`src/rtl/pipe_hazard_ctrl.sv`:
```
// ---------------------------------------------------------------------------
// pipe_hazard_ctrl
//
// Hazard and sequencing controller for the IF/EX pipeline register and the PC.
// It detects load-use hazards against the instruction in EX and reacts to
// branches resolved taken in EX. From these it generates the PC write-enable,
// the IF/EX write-enable and flush, and the EX bubble. A busy data memory
// freezes the whole front end. Two saturating counters record load-stall
// cycles and taken-branch flush events.
//
// Parameters
//   STALL_CYCLES    bubble cycles per load-use hazard (1..15)
//   BRANCH_PENALTY  IF/EX flush cycles per taken branch (1..15)
//
// Ports
//   clk            clock, rising edge
//   Reset          synchronous, active-high reset
//   id_rs, id_rt   source register fields of the instruction in ID
//   id_uses_rt     ID instruction reads rt
//   ex_rd          destination register of the instruction in EX
//   ex_mem_read    EX instruction is a load
//   branch_taken   branch in EX resolved taken this cycle
//   mem_busy       data memory not ready
//   pc_write_en    PC loads its next value at the edge
//   ifex_write_en  IF/EX register write-enable
//   ifex_flush     IF/EX register loads a NOP at the edge
//   ex_bubble      ID/EX control is zeroed at the edge
//   freeze         whole front end held
//   state          0 = RUN, 1 = LOAD_STALL, 2 = FLUSH
//   stall_cnt      load-stall cycle count, saturating
//   flush_cnt      taken-branch flush event count, saturating
// ---------------------------------------------------------------------------
module pipe_hazard_ctrl #(
    parameter int STALL_CYCLES   = 1,
    parameter int BRANCH_PENALTY = 1
) (
    input  logic        clk,
    input  logic        Reset,
    input  logic [4:0]  id_rs,
    input  logic [4:0]  id_rt,
    input  logic        id_uses_rt,
    input  logic [4:0]  ex_rd,
    input  logic        ex_mem_read,
    input  logic        branch_taken,
    input  logic        mem_busy,
    output logic        pc_write_en,
    output logic        ifex_write_en,
    output logic        ifex_flush,
    output logic        ex_bubble,
    output logic        freeze,
    output logic [1:0]  state,
    output logic [15:0] stall_cnt,
    output logic [15:0] flush_cnt
);

    typedef enum logic [1:0] {
        RUN        = 2'd0,
        LOAD_STALL = 2'd1,
        FLUSH      = 2'd2
    } state_t;

    // The first stall/flush cycle is spent in RUN, so the down-counter only
    // has to cover the remaining N-1 cycles and ends at zero.
    localparam logic [3:0] STALL_RELOAD = 4'(STALL_CYCLES - 2);
    localparam logic [3:0] FLUSH_RELOAD = 4'(BRANCH_PENALTY - 2);

    state_t     state_q;
    state_t     state_d;
    logic [3:0] cnt_q;
    logic [3:0] cnt_d;
    logic       stall_inc;
    logic       flush_inc;
    logic       take_branch;
    logic       hz;

    // Register 0 is hard-wired zero, so a load targeting it never hazards.
    assign hz = ex_mem_read && (ex_rd != 5'd0) &&
                ((ex_rd == id_rs) || (id_uses_rt && (ex_rd == id_rt)));

    assign state = state_q;

    // Mealy control: outputs and next state from current state and inputs.
    // A busy memory leaves next-state equal to current state, so everything
    // simply holds for the busy duration.
    always_comb begin
        pc_write_en   = 1'b1;
        ifex_write_en = 1'b1;
        ifex_flush    = 1'b0;
        ex_bubble     = 1'b0;
        freeze        = 1'b0;
        state_d       = state_q;
        cnt_d         = cnt_q;
        stall_inc     = 1'b0;
        flush_inc     = 1'b0;
        take_branch   = 1'b0;

        if (Reset) begin
            pc_write_en   = 1'b0;
            ifex_write_en = 1'b0;
            ifex_flush    = 1'b1;
            ex_bubble     = 1'b1;
        end else if (mem_busy) begin
            freeze        = 1'b1;
            pc_write_en   = 1'b0;
            ifex_write_en = 1'b0;
        end else begin
            case (state_q)
                RUN: begin
                    // A hazard alongside a taken branch belongs to a
                    // wrong-path instruction and is dropped.
                    if (branch_taken) begin
                        take_branch = 1'b1;
                    end else if (hz) begin
                        pc_write_en   = 1'b0;
                        ifex_write_en = 1'b0;
                        ex_bubble     = 1'b1;
                        stall_inc     = 1'b1;
                        if (STALL_CYCLES > 1) begin
                            state_d = LOAD_STALL;
                            cnt_d   = STALL_RELOAD;
                        end
                    end
                end
                LOAD_STALL: begin
                    if (branch_taken) begin
                        take_branch = 1'b1;
                    end else begin
                        pc_write_en   = 1'b0;
                        ifex_write_en = 1'b0;
                        ex_bubble     = 1'b1;
                        stall_inc     = 1'b1;
                        if (cnt_q == 4'd0) begin
                            state_d = RUN;
                        end else begin
                            cnt_d = cnt_q - 4'd1;
                        end
                    end
                end
                FLUSH: begin
                    ifex_flush = 1'b1;
                    if (cnt_q == 4'd0) begin
                        state_d = RUN;
                    end else begin
                        cnt_d = cnt_q - 4'd1;
                    end
                end
                default: begin
                    state_d = RUN;
                    cnt_d   = 4'd0;
                end
            endcase

            // Shared by RUN and by a stall aborted from LOAD_STALL.
            if (take_branch) begin
                ifex_flush = 1'b1;
                flush_inc  = 1'b1;
                if (BRANCH_PENALTY > 1) begin
                    state_d = FLUSH;
                    cnt_d   = FLUSH_RELOAD;
                end else begin
                    state_d = RUN;
                end
            end
        end
    end

    always_ff @(posedge clk) begin
        if (Reset) begin
            state_q   <= RUN;
            cnt_q     <= 4'd0;
            stall_cnt <= 16'd0;
            flush_cnt <= 16'd0;
        end else begin
            state_q <= state_d;
            cnt_q   <= cnt_d;
            if (stall_inc && (stall_cnt != 16'hFFFF)) begin
                stall_cnt <= stall_cnt + 16'd1;
            end
            if (flush_inc && (flush_cnt != 16'hFFFF)) begin
                flush_cnt <= flush_cnt + 16'd1;
            end
        end
    end

endmodule

```
`config.mk`:
```
export PLATFORM = ihp-sg13g2
export DESIGN_NAME = pipe_hazard_ctrl
export DESIGN_NICKNAME = d
export VERILOG_FILES = /design/src/rtl/pipe_hazard_ctrl.sv
export SDC_FILE = /design/constraint.sdc
export NUM_CORES = 1
export LEC_CHECK = 0
export BUFFER_PORTS_ARGS = -buffer_cell sg13g2_buf_2
export CELL_PAD_IN_SITES_DETAIL_PLACEMENT = 1
export CELL_PAD_IN_SITES_GLOBAL_PLACEMENT = 1
export CORE_MARGIN = 35
export CORE_UTILIZATION = 32
export DETAILED_ROUTE_END_ITERATION = 6
export PLACE_DENSITY = 0.65
export REMOVE_ABC_BUFFERS = 1
export SYNTH_ARGS = -nofsm -noshare
export SYNTH_HDL_FRONTEND = slang
export SYNTH_SLANG_ARGS = --single-unit
export TNS_END_PERCENT = 5
```
`constraint.sdc`:
```
create_clock -name clk -period 2.1 [get_ports clk]
set_input_delay 0.105 -clock clk [delete_from_list [all_inputs] [get_ports clk]]
set_output_delay 0.105 -clock clk [all_outputs]
set_load 0.01 [all_outputs]
```
==> metrics, run 1 <==
syn avg cell area=about 16 um2; remaining antenna violation count after routing=0; ant diodes=0; complex-gate fraction of the synthesized area=8.14%; routability cong.=0.500; hold endpoint=flush_cnt[14]; R2R setup slack=0.61 ns; WHS Path Cells=3; cts repair resizes=0; peak supply drop=roughly 0.0016 V; DR WL Metal3=3780 um; Lkg Pwr=0.383 uW; most common cell after layout, fill and taps aside=buf_2; wire length per cell=27.5 um; Slew Viols, Final=0; max-fanout violation count=0; grt ovf=0; Worst Hold Launch=Reset; Iter 0 DRT Violations=50; RR Endpoint=flush_cnt[13]; number of global-route vias before repair=between 1500 and 2000; Nets=354; reg-to-reg critical path startpoint=flush_cnt[1]; Simple-Gate Fraction of Synth Area=32.2%; max-cap violations=0; most frequent cells in the layout=buf_2 (57), dfrbpq_1 (32), tiehi (32); status=finished clean; mux share of post-synthesis cell area=approximately 5.5%; area share of xor/xnor cells in the synthesized design=6.36%; clk_skew=0.00439 ns; Initial Util=33.6%; fin crit period=1.49 ns; Die ar.=roughly 0.031 mm2; Worst Setup Start Kind=flip-flop; unrepaired setup endpoints after global routing=no; # rows=27; main combinational cell family by area after synthesis=simple AND/OR/NAND/NOR gates; Post-Syn Instances=roughly 230; root buffer cell=buf_4; final hold violation count=0; Worst-Margin Slew=0.372 ns; Vias=about 1800; CP Max Fanout=7; hold buffers post-CTS=0; clock tree buffer depth=2; I/O Buffers=57; Mapped Area=0.00365 mm2; initial antenna violation count=0; ys flop type=dfrbpq_1; Clock Latency Late Sink=0.22 ns; Tcrit/Tclk final=70.8%; drt total wl=9120 um; relative max-transition margin=85.2%; Core ar.=approximately 0.011 mm2; first-pass GRT wire length=13800 um; H-tree Lvls=3; Yosys Warn Count=1; # clock sinks=32; post-synth cell types=35; Peak Freq=673 MHz; DRC violations left=0; CP endpoint kind=flip-flop; CTS tree=done; top sig layer=Metal4; layout cell share with drive strength beyond 1=22.1%; worst min-delay path class=input pin to flip-flop; largest net degree at the start of global routing=9; first-pass iteration count of the detailed router=4; CP Class=flip-flop to flip-flop; Worst Reg-to-Reg Cells=5; Reg clk slew, reported paths=0.04 ns; routed wl Metal4=~21 um; DR vias/cell=about 5.4; Setup-failing EPs final=0; die width=177 um; Setup TNS=0 ns; GRT Util Overall=around 4%; Die H=177 um; # IOs=60; Detailed Place HPWL=7580 um; WP data arrival=between 1.5 and 2 ns; # Post-CTS Setup Buffers=0; hold_ws=0.154 ns; n_taps=0; register area share after synthesis=a little over two fifths; area grow syn2layout=23.7%; Worst Path Required=2.19 ns; Metal2 wire length=5310 um; PwrDens=266 mW/mm2; clock buffer count from CTS=9; FF+latch count, synth=32
-- cells by family (layout without fill, tap and decap cells) --
| logic type | Yosys count | in the layout |
|---|---|---|
| buffers and inverters | 25 | 90 |
| AND/OR/NAND/NOR | 117 | 117 |
| AO/OA/AOI/OAI | 31 | 31 |
| other | 2 | 34 |
| XOR/XNOR | 16 | 16 |
| multiplexers | 11 | 11 |
| flip-flops | 32 | 32 |
-- worst max-delay path by stage --
| stage | from | endpoint | cells after the start | slack (ns) |
|---|---|---|---|---|
| 3_5_place_dp | flush_cnt[1] | flush_cnt[12] | 5 | 0.65 |
| 4_1_cts | flush_cnt[1] | flush_cnt[13] | 5 | 0.63 |
| 6_report | flush_cnt[1] | flush_cnt[13] | 5 | 0.61 |
| 3_3_place_gp | ex_rd[0] | stall_cnt[2] | 7 | 0.67 |
| 5_1_grt | flush_cnt[1] | flush_cnt[12] | 5 | 0.51 |
| 2_1_floorplan | ex_rd[0] | stall_cnt[4] | 5 | 0.87 |
-- per-stage QoR --
stage	power (uW)	setup slack [ns]	instance area, um2	utilization, %	std cells
after floorplan	870	0.867	3790	-	253
after global placement	911	0.670	4390	40.4	322
after detailed placement	912	0.654	4390	40.4	322
after CTS	1220	0.634	4520	41.6	331
after global routing	1250	0.511	4520	41.6	331
final	1200	0.613	4520	41.6	331
-- routing by layer --
layer	GRT usage (%)	up-vias
Metal5	0	-
Metal4	0	0
Metal3	6.16	8
Metal2	10.2	783
Metal1	-	1012
-- critical path, stage by stage, from the launching register on --
cell      delay (ns)
dfrbpq_1        0.24
and4_1          0.21
nand4_1         0.35
nor4_2          0.30
nand4_1         0.17
a21oi_1         0.10
-- where the power goes --
| part | switching [uW] | internal, uW |
|---|---|---|
| Sequential | 1.32 | 825 |
| Clock | 142 | 156 |
| Combinational | 46.4 | 29.8 |
-- layout make-up --
type	instances	area, um2
clock buffers	9	131
multi-input cells	175	1910
tie cells	34	247
inverters	12	65.3
repair buffers	69	604
flip-flops and latches	32	1570
fillers	786	6350
-- cell usage after synthesis (3+ instances only) --
cell       n  area, um2
a21oi_1   14        127
nor4_1    12        131
nor3_1     7       63.5
and4_1     7        102
mux2_1    11        200
buf_2      3       27.2
inv_1     12       65.3
xor2_1     9        131
o21ai_1   13        118
buf_1     10       72.6
xnor2_1    7        102
dfrbpq_1  32       1570
nor2b_1   11       99.8
and2_1     7       63.5
nand3_1    6       54.4
nor2_1    19        138
nand4_1   11        120
or3_1      9        114
nand2_1   13       94.3
-- state kept, by name, summed over array words and instances, names as in the netlist --
signal and count:
flush_cnt 16, stall_cnt 16
(Power assumes the default switching activity.)
==> run 2: changes to the inputs <==
--- a/config.mk
+++ b/config.mk
@@ -11,7 +11,7 @@
 export CORE_MARGIN = 35
 export CORE_UTILIZATION = 32
 export DETAILED_ROUTE_END_ITERATION = 6
-export PLACE_DENSITY = 0.65
+export PLACE_DENSITY = 0.68
 export REMOVE_ABC_BUFFERS = 1
 export SYNTH_ARGS = -nofsm -noshare
 export SYNTH_HDL_FRONTEND = slang
==> constraint.sdc (replaced) <==
create_clock -name clk -period 1.2 [get_ports clk]
set_input_delay 0.06 -clock clk [delete_from_list [all_inputs] [get_ports clk]]
set_output_delay 0.06 -clock clk [all_outputs]
set_load 0.01 [all_outputs]
==> metrics, run 2 (synthesis results as in run 1) <==
worst min-delay path class=input pin to flip-flop; fin crit period=1.16 ns (-0.323 ns); # IOs=60 (unchanged); Peak Freq=859 MHz (+28%); DRC violations left=0 (unchanged); Vias=2006 (+11%); H-tree Lvls=3 (unchanged); slack of the critical path=0.0365 ns (-0.577 ns); largest registers=flush_cnt (16), stall_cnt (16); PwrDens=430 mW/mm2 (+62%); DR vias/cell=5.36 (-1.5%); delay-heaviest family, CP=simple AND/OR/NAND/NOR gates; routability cong.=0.492 (-1.6%); first-pass iteration count of the detailed router=4 (unchanged); DR WL Metal3=4000 um (+5.8%); status=finished clean; Detailed Place HPWL=8030 um (+6.0%); clock buffer count from CTS=9 (unchanged); Die H=177 um (unchanged); Int Pwr=1780 uW (+76%); Nets=397 (+12%); slowest CP cell=dfrbpq_1; grt ovf=0 (unchanged); root buffer cell=buf_4; # rows=27 (unchanged); max-cap violations=0 (unchanged); unrepaired setup endpoints after global routing=yes; max-fanout violation count=0 (unchanged); number of global-route vias before repair=2149 (+9.7%); WP data arrival=1.27 ns (-0.31 ns); Reg clk slew, reported paths=0.04 ns (about the same); clk_skew=0.00465 ns (+0.000258 ns); dpl cell area=0.00470 mm2 (+7.0%); Metal2 wire length=5530 um (+4.0%); Gate power share=7.1% (+0.8 points); Worst Path Required=1.30 ns (-0.89 ns); die width=177 um (unchanged); remaining antenna violation count after routing=0 (unchanged); peak supply drop=0.00311 V (+98%); I/O Buffers=57 (unchanged); area grow syn2layout=35.1%; Lkg Pwr=0.353 uW (-7.9%); Clock Latency Late Sink=0.22 ns (about the same); clock tree buffer depth=2 (unchanged); Tcrit/Tclk final=97.0% (+26 points); largest net degree at the start of global routing=9 (unchanged); routed wl Metal4=71 um (+240%); CP Cell Sequence=and4_1 > nand4_1 > buf_4 > buf_1 > nor4_1 > xnor2_1 > nor2_1; CP Max Fanout=6 (-1); Worst-Margin Slew=0.200 ns (-0.172 ns); most common cell after layout, fill and taps aside=buf_2; fillcell total=807 (+2.7%); wire length per cell=25.7 um (-6.8%); initial antenna violation count=0 (unchanged); Core ar.=0.0109 mm2 (unchanged); Clock power frac=24.9% (about the same); first-pass GRT wire length=14300 um (+4.1%); Seq pwr share=68.1% (-0.7 points); ant diodes=0 (unchanged); crit path buf inv count=2 (+2); final cell area excluding filler cells=0.00494 mm2 (+9.2%); CP endpoint kind=flip-flop; Slew Viols, Final=0 (unchanged); relative max-transition margin=92.0% (+6.9 points); Multi-input gate area=0.00196 mm2 (+3.0%); layout cell share with drive strength beyond 1=24.9% (+2.8 points); Storage cell area=0.00157 mm2 (+0.12%); n_taps=0 (unchanged); pre-CTS setup slack=-0.0328 ns (-0.686 ns); drt total wl=9600 um (+5.3%); Setup-failing EPs final=0 (unchanged); Worst Setup Start Kind=flip-flop; # clock sinks=32 (unchanged); Slowest Stage Delay on Critical Path=0.19 ns (-0.16 ns); Iter 0 DRT Violations=44 (-12%); CTS tree=done; final hold violation count=0 (unchanged); Die ar.=0.0313 mm2 (unchanged); most frequent cells in the layout=buf_2 (64), buf_1 (45), tiehi (32); CP Class=flip-flop to flip-flop; Initial Util=33.6% (unchanged); GRT Util Overall=4.17% (+0.18 points); switching power total=343 uW (+81%); sw frac=16.2% (+0.35 points)
==> run 2: what timing repair did <==
item,4_1_cts,5_1_grt
resized for setup,1,12
pin swaps,3,11
setup endpoints to repair,6,23
cloned,0,0
hold buffers,0,0
setup buffers,4,2
==> run 2: layout make-up <==
class,instances,share of cell area [%]
clock buffers,9,2.65
multi-input cells,175,39.8
inverters,12,1.32
tie cells,34,5.00
repair buffers,112,19.4
flip-flops and latches,32,31.8
==> run 2: path summary, 6_finish.rpt <==
kind | from | endpoint | slack [ns] | depth (start not counted)
hold / removal | mem_busy | stall_cnt[3] | 0.12 | 3
setup reg to reg | flush_cnt[3] | flush_cnt[8] | 0.04 | 7
setup / recovery | flush_cnt[3] | flush_cnt[8] | 0.04 | 7
hold reg to reg | flush_cnt[13] | flush_cnt[13] | 0.32 | 2
==> run 2: stage by stage <==
stage          hold slack, ns  cells  TNS, ns  total power (uW)  utilization, %
2_1_floorplan           0.113    253  -0.0304              1520               -
3_3_place_gp            0.310    359  -0.0144              1600            43.2
3_5_place_dp            0.317    359  -0.0890              1610            43.2
4_1_cts                 0.107    372        0              2140            44.7
5_1_grt                 0.103    374   -0.295              2210            45.4
6_report                0.122    374        0              2120            45.4
==> run 2: power by group through the flow <==
| stage | clock network [uW] | logic, uW | registers (uW) |
|---|---|---|---|
| after floorplan | 0 | 59.4 | 1460 |
| after global placement | 0 | 143 | 1460 |
| after detailed placement | 0 | 146 | 1460 |
| after CTS | 552 | 147 | 1440 |
| after global routing | 597 | 169 | 1440 |
| final | 528 | 151 | 1450 |
==> run 2: worst reg2reg max path, stage delays in order (launching register included) <==
cell and delay [ns]:
dfrbpq_1 0.19, and4_1 0.19, nand4_1 0.12, buf_4 0.12
buf_1 0.07, nor4_1 0.17, xnor2_1 0.13, nor2_1 0.04
==> run 2: layer usage <==
metal / vias to the layer above / part of all wire, % / global-route usage (%)
Metal5: - / 0 / 0
Metal4: 0 / 0.74 / 0
Metal2: 892 / 58 / 10.4
Metal1: 1106 / - / -
Metal3: 8 / 42 / 6.65
